===== src/rtl/sync_fifo_v5.sv =====
// Single-clock FIFO with arbitrary depth, occupancy count, threshold flags,
// optional show-ahead read port, synchronous flush and sticky error flags.
module sync_fifo_v5 #(
  parameter int unsigned DEPTH     = 4,
  parameter type         T         = logic,
  parameter bit          FWFT      = 1'b0,
  parameter int unsigned AF_THRESH = DEPTH - 1,
  parameter int unsigned AE_THRESH = 1,
  localparam int unsigned CW       = $clog2(DEPTH + 1)
) (
  input  logic          clk,
  input  logic          rst_n,
  input  logic          flush,
  input  logic          clr_err,
  input  logic          wen,
  input  T              data_in,
  input  logic          ren,
  output T              data_out,
  output logic          full,
  output logic          empty,
  output logic          almost_full,
  output logic          almost_empty,
  output logic [CW-1:0] count,
  output logic          overflow,
  output logic          underflow
);

  localparam int unsigned AW = $clog2(DEPTH);
  localparam logic [AW-1:0] LastAddr = AW'(DEPTH - 1);

  T              mem_q [DEPTH];
  logic [AW-1:0] waddr_q, waddr_d;
  logic [AW-1:0] raddr_q, raddr_d;
  logic [CW-1:0] count_q, count_d;
  logic          ovf_q, ovf_d;
  logic          unf_q, unf_d;
  logic          wr_acc, rd_acc;

  // Flags come from the count register only, so wen/ren never reach them.
  assign full         = (count_q == CW'(DEPTH));
  assign empty        = (count_q == '0);
  assign almost_full  = (count_q >= CW'(AF_THRESH));
  assign almost_empty = (count_q <= CW'(AE_THRESH));
  assign count        = count_q;
  assign overflow     = ovf_q;
  assign underflow    = unf_q;

  assign wr_acc = wen & ~full & ~flush;
  assign rd_acc = ren & ~empty & ~flush;

  always_comb begin
    waddr_d = waddr_q;
    raddr_d = raddr_q;
    count_d = count_q + CW'(wr_acc) - CW'(rd_acc);
    if (wr_acc) waddr_d = (waddr_q == LastAddr) ? '0 : waddr_q + AW'(1);
    if (rd_acc) raddr_d = (raddr_q == LastAddr) ? '0 : raddr_q + AW'(1);
    if (flush) begin
      waddr_d = '0;
      raddr_d = '0;
      count_d = '0;
    end
  end

  // Set wins over clear when both happen in the same cycle.
  always_comb begin
    ovf_d = (wen & full & ~flush) | (ovf_q & ~clr_err);
    unf_d = (ren & empty & ~flush) | (unf_q & ~clr_err);
  end

  always_ff @(posedge clk or negedge rst_n) begin
    if (!rst_n) begin
      waddr_q <= '0;
      raddr_q <= '0;
      count_q <= '0;
      ovf_q   <= 1'b0;
      unf_q   <= 1'b0;
    end else begin
      waddr_q <= waddr_d;
      raddr_q <= raddr_d;
      count_q <= count_d;
      ovf_q   <= ovf_d;
      unf_q   <= unf_d;
    end
  end

  always_ff @(posedge clk) begin
    if (wr_acc) mem_q[waddr_q] <= data_in;
  end

  if (FWFT) begin : g_fwft
    assign data_out = empty ? T'('0) : mem_q[raddr_q];
  end else begin : g_reg
    T dout_q;
    always_ff @(posedge clk or negedge rst_n) begin
      if (!rst_n)      dout_q <= T'('0);
      else if (rd_acc) dout_q <= mem_q[raddr_q];
    end
    assign data_out = dout_q;
  end

endmodule


===== config.mk =====
export PLATFORM = ihp-sg13g2
export DESIGN_NAME = sync_fifo_v5
export DESIGN_NICKNAME = d
export VERILOG_FILES = /design/src/rtl/sync_fifo_v5.sv
export SDC_FILE = /design/constraint.sdc
export NUM_CORES = 1
export LEC_CHECK = 0
export ABC_AREA = 1
export BUFFER_PORTS_ARGS = -buffer_cell sg13g2_buf_2
export CAP_MARGIN = 20
export CORE_AREA = 17 17 80 83
export CTS_CLUSTER_SIZE = 5
export DETAILED_ROUTE_END_ITERATION = 8
export DIE_AREA = 0 0 97 100
export PLACE_DENSITY = 0.51
export SYNTH_ARGS = -nofsm -noshare
export SYNTH_HDL_FRONTEND = slang
export SYNTH_SLANG_ARGS = --single-unit

===== constraint.sdc =====
create_clock -name clk -period 2.1 [get_ports clk]
set_clock_uncertainty 0.15 [all_clocks]
set_input_delay 0.105 -clock clk [delete_from_list [all_inputs] [get_ports clk]]
set_output_delay 0.105 -clock clk [all_outputs]
set_load 0.01 [all_outputs]

==> results.txt, run 1 <==
----------------------------------------------------
[Run status]
  Result of the run ... finished clean

[STA]
  Number of pins exceeding their max-slew limit in the final report ... 0
  Part of the cycle the worst path needs ... 65.3%
  Time the worst path needs with I/O delays and setup ... 1.37 ns
  Unrepaired setup endpoints after global routing ... no
  Final-layout setup total negative slack ... 0 ns
  Pins over their fanout limit ... 0
  Max Clk Rate ... 0.730 GHz
  Final-report hold violation count ... 0
  Final Setup Violations ... 0
  Normalized max-slew margin ... 91.4%
  Worst slew pin tran ... 0.216 ns
  Post-route worst hold slack ... 0.0291 ns
  Setup slack of the critical path after layout ... 0.730 ns

[Yosys]
  Synthesis-stage register bit count ... 14
  Synth warnings ... 1
  Cells after Synth ... 87
  Number of distinct library cells after synthesis ... 22
  Cell area after technology mapping ... 1360 um2
  Share of the yosys chip area belonging to registers ... 50.5%
  Synthesized area per cell ... 15.6 um2

[Placement]
  Final estimated routing congestion in global placement ... 0.441
  Setup slack after placement ... 0.874 ns
  Number of port buffers ... 16
  Hpwl dp ... 1740 um

[Global routing]
  Number of global-route vias before repair ... 649
  Global-route wire length before repair ... 3850 um
  Maximum number of pins on one net before global-route repair ... 9
  Number of antenna violations at the first check in global routing ... 0
  Global routing usage summed across all routing layers ... 3.76%
  Total gr overflow ... 0

[Routing]
  Vias ... 596
  Sum of Metal3 wire segment lengths after detailed routing ... 1000 um
  Average vias per placed instance ... 5.18
  DR iter-0 viols ... 25
  Drt wl/cell ... 19.1 um
  Number of antenna-violating nets in the routed design ... 0
  Metal2 WL ... 1200 um
  Number of iterations in the first detailed-routing pass ... 3
  Drt drc ... 0
  Metal4 wire length ... 0 um
  Wire length after detailed routing ... 2200 um

[Die]
  Starting utilization of the core area ... 36.0%
  Die boundary width ... 97 um
  Area of the core ... 3770 um2
  Die H ... 100 um
  Tap cell count ... 0
  Ports placed on the boundary ... 17
  Die footprint ... 9700 um2
  Number of placement rows ... 16

[CTS]
  Number of H-tree levels ... 1
  Number of setup buffers added after CTS ... 0
  Skew-Pair Late Insertion Delay ... 0.17 ns
  Maximum count of clock buffers along a single path ... 2
  Clock input transition at the sequential cells of the worst setup and hold paths ... 0.08 ns
  Clock sink count ... 14
  Num CTS Buffers ... 3
  Number of gates resized after CTS ... 0
  Buffer type at the clock tree root ... sg13g2_buf_2
  TritonCTS clock tree ... built

[Critical path]
  Crit. End Element ... register
  Worst setup path category ... in -> reg
  Worst Path Max Fanout ... 5
  Data required time at the worst endpoint ... 2.01 ns
  Arrival time at the worst endpoint ... 1.28 ns
  Critical Path Source Type ... input pin

[Final layout]
  Synth-to-Final Area Change ... 20.8%
  Leading cell types in the layout, fill and taps excluded ... sg13g2_buf_2 (19), sg13g2_dfrbpq_1 (14), sg13g2_nand2_1 (12)
  Net count of the finished layout ... 124
  Commonest non-fill, non-tap cell in the layout ... sg13g2_buf_2
  ANT cells ... 0
  Share of cells above drive strength 1 ... 29.6%

[Min path]
  Worst min path class ... in -> reg

[Pwr]
  Power density relative to cell area ... 535 nW/um2
  Maximum ir drop on the vdd rail ... 4.74 mV
  Leakage power ... 138 nW

[Run]
  Max-capacitance violation count ... 0

----------------------------------------------------
## logic make-up (layout without fill, tap and decap cells)
group	Yosys count	in the layout	share of synthesized area (%)
multiplexers	1	1	1.47
flip-flops	14	14	50.5
buffers and inverters	11	36	5.34
XOR/XNOR	2	2	2.14
AO/OA/AOI/OAI	18	18	13.1
AND/OR/NAND/NOR	40	40	27.0
other	1	4	0.534
## worst max-delay path, cell delays in order
cell                  delay [ns]
sg13g2_dlygate4sd3_1        0.36
sg13g2_buf_2                0.13
sg13g2_inv_8                0.04
sg13g2_nand2_2              0.06
sg13g2_a21oi_2              0.12
sg13g2_nand2_2              0.10
sg13g2_xnor2_1              0.13
sg13g2_nand2_2              0.09
sg13g2_nand3_1              0.05
sg13g2_nand2_1              0.06
sg13g2_nor2b_2              0.04
## state kept, by name (all words and copies together) (netlist names)
name and count:
mem_q 4, count 3, raddr_q 2, waddr_q 2
data_out 1, overflow 1, underflow 1
## through the flow
stage / util (%) / instance area, um2 / total power [mW] / instances
after floorplan: - / 1380 / 0.705 / 90
after global placement: 40.6 / 1530 / 0.803 / 107
after detailed placement: 40.6 / 1530 / 0.805 / 107
after CTS: 43.5 / 1640 / 0.887 / 115
after global routing: 43.5 / 1640 / 0.935 / 115
final: 43.5 / 1640 / 0.878 / 115
## final cells by class
type	instances	area, um2
Clock buffer	3	27.2
Inverter	11	72.6
Fill cell	248	2130
Sequential cell	14	686
Tie cell	4	29.0
Multi-Input combinational cell	61	593
Timing Repair Buffer	22	234
## worst paths after layout
| path | from | end | slack [ns] | cells past startpoint |
|---|---|---|---|---|
| hold / removal | wen | overflow$_DFF_PN0_ | 0.03 | 4 |
| setup reg to reg | count[1]$_DFF_PN0_ | count[2]$_DFF_PN0_ | 0.85 | 8 |
| min in group asynchronous | rst_n | count[1]$_DFF_PN0_ | 0.34 | 2 |
| setup / recovery | flush | count[2]$_DFF_PN0_ | 0.73 | 11 |
| max in group asynchronous | rst_n | raddr_q[1]$_DFFE_PN0P_ | 1.19 | 3 |
| hold reg to reg | overflow$_DFF_PN0_ | overflow$_DFF_PN0_ | 0.15 | 2 |
## layer usage
layer	track usage, %	part of all wire, %	vias up
Metal5	0	0	-
Metal4	0	0	0
Metal3	6.15	46	0
Metal2	9.32	54	252
Metal1	-	-	344
## repair_timing
item / 4_1_cts / 5_1_grt
setup endpoints to repair: 0 / 0
endpoints found under the hold margin: 11 / 0
hold buffers: 5 / 0
## report_power, final
part           switching (mW)  internal (mW)  total (mW)
clock                  0.0514         0.0288      0.0803
sequential             0.0465          0.478       0.524
combinational           0.136          0.137       0.274
## synthesized netlist by cell type
cell type | count | area (um2)
sg13g2_a21o_1 | 1 | 12.7
sg13g2_xor2_1 | 1 | 14.5
sg13g2_nand2_2 | 6 | 65.3
sg13g2_nor2_2 | 1 | 10.9
sg13g2_inv_1 | 10 | 54.4
sg13g2_nand2_1 | 12 | 87.1
sg13g2_and3_1 | 1 | 12.7
sg13g2_dfrbpq_1 | 14 | 686
sg13g2_nor2_1 | 5 | 36.3
sg13g2_o21ai_1 | 10 | 90.7
sg13g2_nor3_1 | 4 | 36.3
sg13g2_nor2b_2 | 2 | 25.4
sg13g2_a21oi_2 | 2 | 29.0
sg13g2_nor2b_1 | 2 | 18.1
sg13g2_mux2_2 | 1 | 20.0
sg13g2_xnor2_1 | 1 | 14.5
sg13g2_inv_8 | 1 | 18.1
sg13g2_a21oi_1 | 5 | 45.4
sg13g2_nand3_1 | 2 | 18.1
sg13g2_tiehi | 1 | 7.26
sg13g2_nand2b_1 | 3 | 27.2
sg13g2_nand2b_2 | 2 | 29.0
Note: power is estimated with default switching activity, not from simulation.
==> run 2: changes to the inputs <==
--- a/config.mk
+++ b/config.mk
@@ -5,14 +5,14 @@
 export SDC_FILE = /design/constraint.sdc
 export NUM_CORES = 1
 export LEC_CHECK = 0
-export ABC_AREA = 1
+export ABC_AREA = 0
 export BUFFER_PORTS_ARGS = -buffer_cell sg13g2_buf_2
 export CAP_MARGIN = 20
 export CORE_AREA = 17 17 80 83
 export CTS_CLUSTER_SIZE = 5
 export DETAILED_ROUTE_END_ITERATION = 8
 export DIE_AREA = 0 0 97 100
-export PLACE_DENSITY = 0.51
+export PLACE_DENSITY = 0.53
 export SYNTH_ARGS = -nofsm -noshare
 export SYNTH_HDL_FRONTEND = slang
 export SYNTH_SLANG_ARGS = --single-unit
==> constraint.sdc (replaced) <==
create_clock -name clk -period 1.15 [get_ports clk]
set_clock_uncertainty 0.15 [all_clocks]
set_input_delay 0.0575 -clock clk [delete_from_list [all_inputs] [get_ports clk]]
set_output_delay 0.0575 -clock clk [all_outputs]
set_load 0.01 [all_outputs]
==> run 2 against run 1 <==
  * Sequential share of layout area is 0.28 points lower
  * Via count is 4.2% lower
  * Final area is 0.66% higher
  * Area after synthesis is 0.27% higher
  * Die area stayed put
  * First-iteration DRC count is 48% lower
  * Final cell count is 7.8% lower
  * Synthesized cell count is 15% lower
  * Register-to-register slack worse by 0.74 ns
  * Critical path type unchanged
  * Largest power group unchanged
==> results.txt, run 2 <==
----------------------------------------------------
[Yosys]
  Combinational family with the most area after synthesis ... simple AND/OR/NAND/NOR gates
  Synthesized-area fraction occupied by ao, oa, aoi and oai cells ... 9.85% (-3.2 points)
  Most common cell in the synthesized netlist ... sg13g2_dfrbpq_1
  Synth warnings ... 1 (unchanged)
  Yosys top cell area share ... 50.3% (-0.13 points)
  Number of distinct library cells after synthesis ... 27 (+23%)
  Cells after Synth ... 74 (-15%)
  Share of cell area taken by muxes after synthesis ... 9.45% (+8.0 points)
  Dominant cell type by area after synthesis ... sg13g2_dfrbpq_1
  XOR/XNOR share of the synthesized area ... 4.26% (+2.1 points)
  Synthesized area per cell ... 18.4 um2 (+18%)
  Commonest cells post-synth ... sg13g2_dfrbpq_1 (14), sg13g2_nor2_1 (6), sg13g2_mux2_1 (5), sg13g2_nand2b_1 (5), sg13g2_o21ai_1 (5)
  Most used flip-flop cell after synthesis ... sg13g2_dfrbpq_1
  Cell area after technology mapping ... 1360 um2 (+0.27%)
  Main area contributors after synthesis ... sg13g2_dfrbpq_1 (50%), sg13g2_mux2_1 (6.7%), sg13g2_nand2b_1 (3.3%), sg13g2_o21ai_1 (3.3%), sg13g2_nor2_1 (3.2%)
  Share of the yosys chip area belonging to registers ... 50.3% (-0.13 points)
  Synthesis-stage register bit count ... 14 (unchanged)
  Area share of and/or/nand/nor cells after synthesis ... 21.6% (-5.4 points)

[CTS]
  Num CTS Buffers ... 3 (unchanged)
  Number of gates resized after CTS ... 0 (unchanged)
  Clock sink count ... 14 (unchanged)
  Post-CTS Hold Fix Bufs ... 5 (unchanged)
  Maximum count of clock buffers along a single path ... 2 (unchanged)
  Number of setup buffers added after CTS ... 0 (unchanged)
  Number of H-tree levels ... 1 (unchanged)
  TritonCTS clock tree ... built
  Skew-Pair Late Insertion Delay ... 0.18 ns (about the same)
  Buffer type at the clock tree root ... sg13g2_buf_2
  Clock input transition at the sequential cells of the worst setup and hold paths ... 0.08 ns (about the same)

[Critical path]
  Data required time at the worst endpoint ... 1.07 ns (-0.94 ns)
  Top cell family by delay on the critical path ... buffers and inverters
  Worst path buffer plus inverter count ... 2 (-1)
  Worst Path Max Fanout ... 6 (+1)
  Critical-path cell with the highest stage delay ... sg13g2_dlygate4sd3_1
  Critical Path Source Type ... input pin
  Critical path cell sequence ... dlygate4sd3_1 > buf_2 > nor2b_2 > o21ai_1 > nor3_1 > mux2_1
  Worst setup path category ... in -> reg
  Arrival time at the worst endpoint ... 1.03 ns (-0.25 ns)
  Setup slack on the worst flop-to-flop path ... 0.11 ns (-0.74 ns)
  Crit. End Element ... register
  Max stage delay on crit path ... 0.36 ns (about the same)

[Die]
  Starting utilization of the core area ... 36.1% (+0.096 points)
  Area of the core ... 3770 um2 (unchanged)
  Number of placement rows ... 16 (unchanged)
  Ports placed on the boundary ... 17 (unchanged)
  Tap cell count ... 0 (unchanged)
  Die boundary width ... 97 um (unchanged)
  Die H ... 100 um (unchanged)
  Die footprint ... 9700 um2 (unchanged)

[STA]
  Pins over their fanout limit ... 0 (unchanged)
  Final-report hold violation count ... 0 (unchanged)
  Final-layout setup total negative slack ... 0 ns (unchanged)
  Part of the cycle the worst path needs ... 97.1%
  Max Clk Rate ... 0.895 GHz
  Worst slew pin tran ... 0.206 ns (-0.00977 ns)
  Unrepaired setup endpoints after global routing ... no
  Final Setup Violations ... 0 (unchanged)
  Normalized max-slew margin ... 91.8% (+0.39 points)
  Post-route worst hold slack ... 0.0449 ns (+0.0158 ns)
  Time the worst path needs with I/O delays and setup ... 1.12 ns
  Number of pins exceeding their max-slew limit in the final report ... 0 (unchanged)

[Global routing]
  Number of antenna violations at the first check in global routing ... 0 (unchanged)
  Number of global-route vias before repair ... 622 (-4.2%)
  Total gr overflow ... 0 (unchanged)
  Global-route wire length before repair ... 3690 um (-4.3%)
  Maximum number of pins on one net before global-route repair ... 9 (unchanged)
  Global routing usage summed across all routing layers ... 3.61% (-0.14 points)

[Run status]
  Result of the run ... finished clean

[Routing]
  Metal2 WL ... 1250 um (+4.1%)
  Metal4 wire length ... 21 um (+21 um)
  DR iter-0 viols ... 13 (-48%)
  Number of iterations in the first detailed-routing pass ... 4 (+1)
  Number of antenna-violating nets in the routed design ... 0 (unchanged)
  Drt drc ... 0 (unchanged)
  Sum of Metal3 wire segment lengths after detailed routing ... 996 um (-0.60%)
  Vias ... 571 (-4.2%)
  Average vias per placed instance ... 5.39 (+3.9%)
  Wire length after detailed routing ... 2260 um (+2.9%)
  Drt wl/cell ... 21.4 um (+12%)

[Final layout]
  Leading cell types in the layout, fill and taps excluded ... sg13g2_buf_2 (20), sg13g2_dfrbpq_1 (14), sg13g2_nor2_1 (6), sg13g2_buf_1 (6)
  Synth-to-Final Area Change ... 21.3%
  Commonest non-fill, non-tap cell in the layout ... sg13g2_buf_2
  Fill cell total of the finished layout ... 237 (-4.4%)
  Post-route cell area ... 1650 um2 (+0.66%)
  Net count of the finished layout ... 115 (-7.3%)
  Register containing the most flip-flops in the final layout ... mem_q
  Seq. cell area ... 686 um2 (unchanged)
  ANT cells ... 0 (unchanged)
  Flip-flop count of the largest register after layout ... 4 (unchanged)
  Share of cells above drive strength 1 ... 23.6% (-6.0 points)
  Core Util, Final ... 43.8% (+0.29 points)
  Area of the multi-input gates ... 615 um2 (+3.7%)

[Run]
  Max-capacitance violation count ... 0 (unchanged)

[Placement]
  Final estimated routing congestion in global placement ... 0.487 (+11%)
  Area post-placement ... 1540 um2 (+0.71%)
  Hpwl dp ... 1790 um (+2.8%)
  Number of port buffers ... 16 (unchanged)

[Pwr]
  Leakage power ... 139 nW (+0.75%)
  Proportion of total power due to net switching ... 16.8% (-9.9 points)
  Internal power component ... 869 uW (+35%)
  Part of the total power dissipated in the clock network ... 14.5% (+5.4 points)
  Register share of total power ... 72.1% (+12 points)
  Net switching power ... 176 uW (-25%)
  Logic pwr share ... 13.4% (-18 points)
  Maximum ir drop on the vdd rail ... 2.22 mV (-53%)
  Power density relative to cell area ... 632 nW/um2 (+18%)

[Min path]
  Worst min path class ... in -> reg

----------------------------------------------------
run 2: cell count changes in the layout (fill, tap and decap cells not counted), moves of 5 or more:
cell and change:
sg13g2_nand2_2 -5, sg13g2_buf_1 +5, sg13g2_mux2_1 +5, sg13g2_o21ai_1 -5
sg13g2_nand2_1 -8, sg13g2_inv_1 -7
run 2: worst reg2reg max path: stages, from the launching register on:
cell	delay (ns)
sg13g2_dfrbpq_1	0.26
sg13g2_buf_2	0.13
sg13g2_inv_1	0.07
sg13g2_a21oi_2	0.09
sg13g2_nand2_1	0.09
sg13g2_mux2_1	0.14
run 2: metal layers:
| layer | part of all wire (%) | vias up | global-route usage (%) |
|---|---|---|---|
| Metal3 | 44 | 6 | 5.58 |
| Metal1 | - | 324 | - |
| Metal5 | 0 | - | 0 |
| Metal2 | 55 | 241 | 9.43 |
| Metal4 | 0.93 | 0 | 0 |
run 2: cell families (layout without fill, tap and decap cells):
logic type | count (synthesis) | after routing
mux | 6 | 6
buf+inv | 5 | 34
flops | 14 | 14
xor+xnor | 4 | 4
compound gates | 13 | 13
other cells | 1 | 4
simple gates | 31 | 31
run 2: power groups by stage:
stage	Clock (mW)	Combinational, mW	Sequential [mW]
floorplan	0	0.0789	0.770
global placement	0	0.132	0.771
detailed placement	0	0.132	0.771
CTS	0.157	0.142	0.755
global route	0.176	0.155	0.758
finish	0.151	0.140	0.754
run 2: worst paths after layout:
path / to / from / cells after the start
worst max register to register: mem_q[1]$_DFFE_PP_ / count[1]$_DFF_PN0_ / 5
min in group asynchronous: overflow$_DFF_PN0_ / rst_n / 2
worst min register to register: underflow$_DFF_PN0_ / underflow$_DFF_PN0_ / 2
max in group asynchronous: waddr_q[1]$_DFFE_PN0P_ / rst_n / 3
worst max-delay path: mem_q[0]$_DFFE_PP_ / flush / 6
worst min-delay path: overflow$_DFF_PN0_ / wen / 3
run 2: cell type report:
class / instances / area share (%)
Timing Repair Buffer: 28 / 16.9
Multi-Input combinational cell: 54 / 37.2
Clock buffer: 3 / 1.65
Sequential cell: 14 / 41.5
Tie cell: 4 / 1.76
Inverter: 3 / 0.988
run 2: per-stage QoR:
| stage | cells | power [mW] | setup WS, ns |
|---|---|---|---|
| 6_report | 106 | 1.05 | 0.0328 |
| 4_1_cts | 106 | 1.05 | 0.0307 |
| 5_1_grt | 106 | 1.09 | 0.00172 |
| 3_3_place_gp | 98 | 0.903 | 0.141 |
| 2_1_floorplan | 77 | 0.849 | 0.112 |
| 3_5_place_dp | 98 | 0.902 | 0.132 |
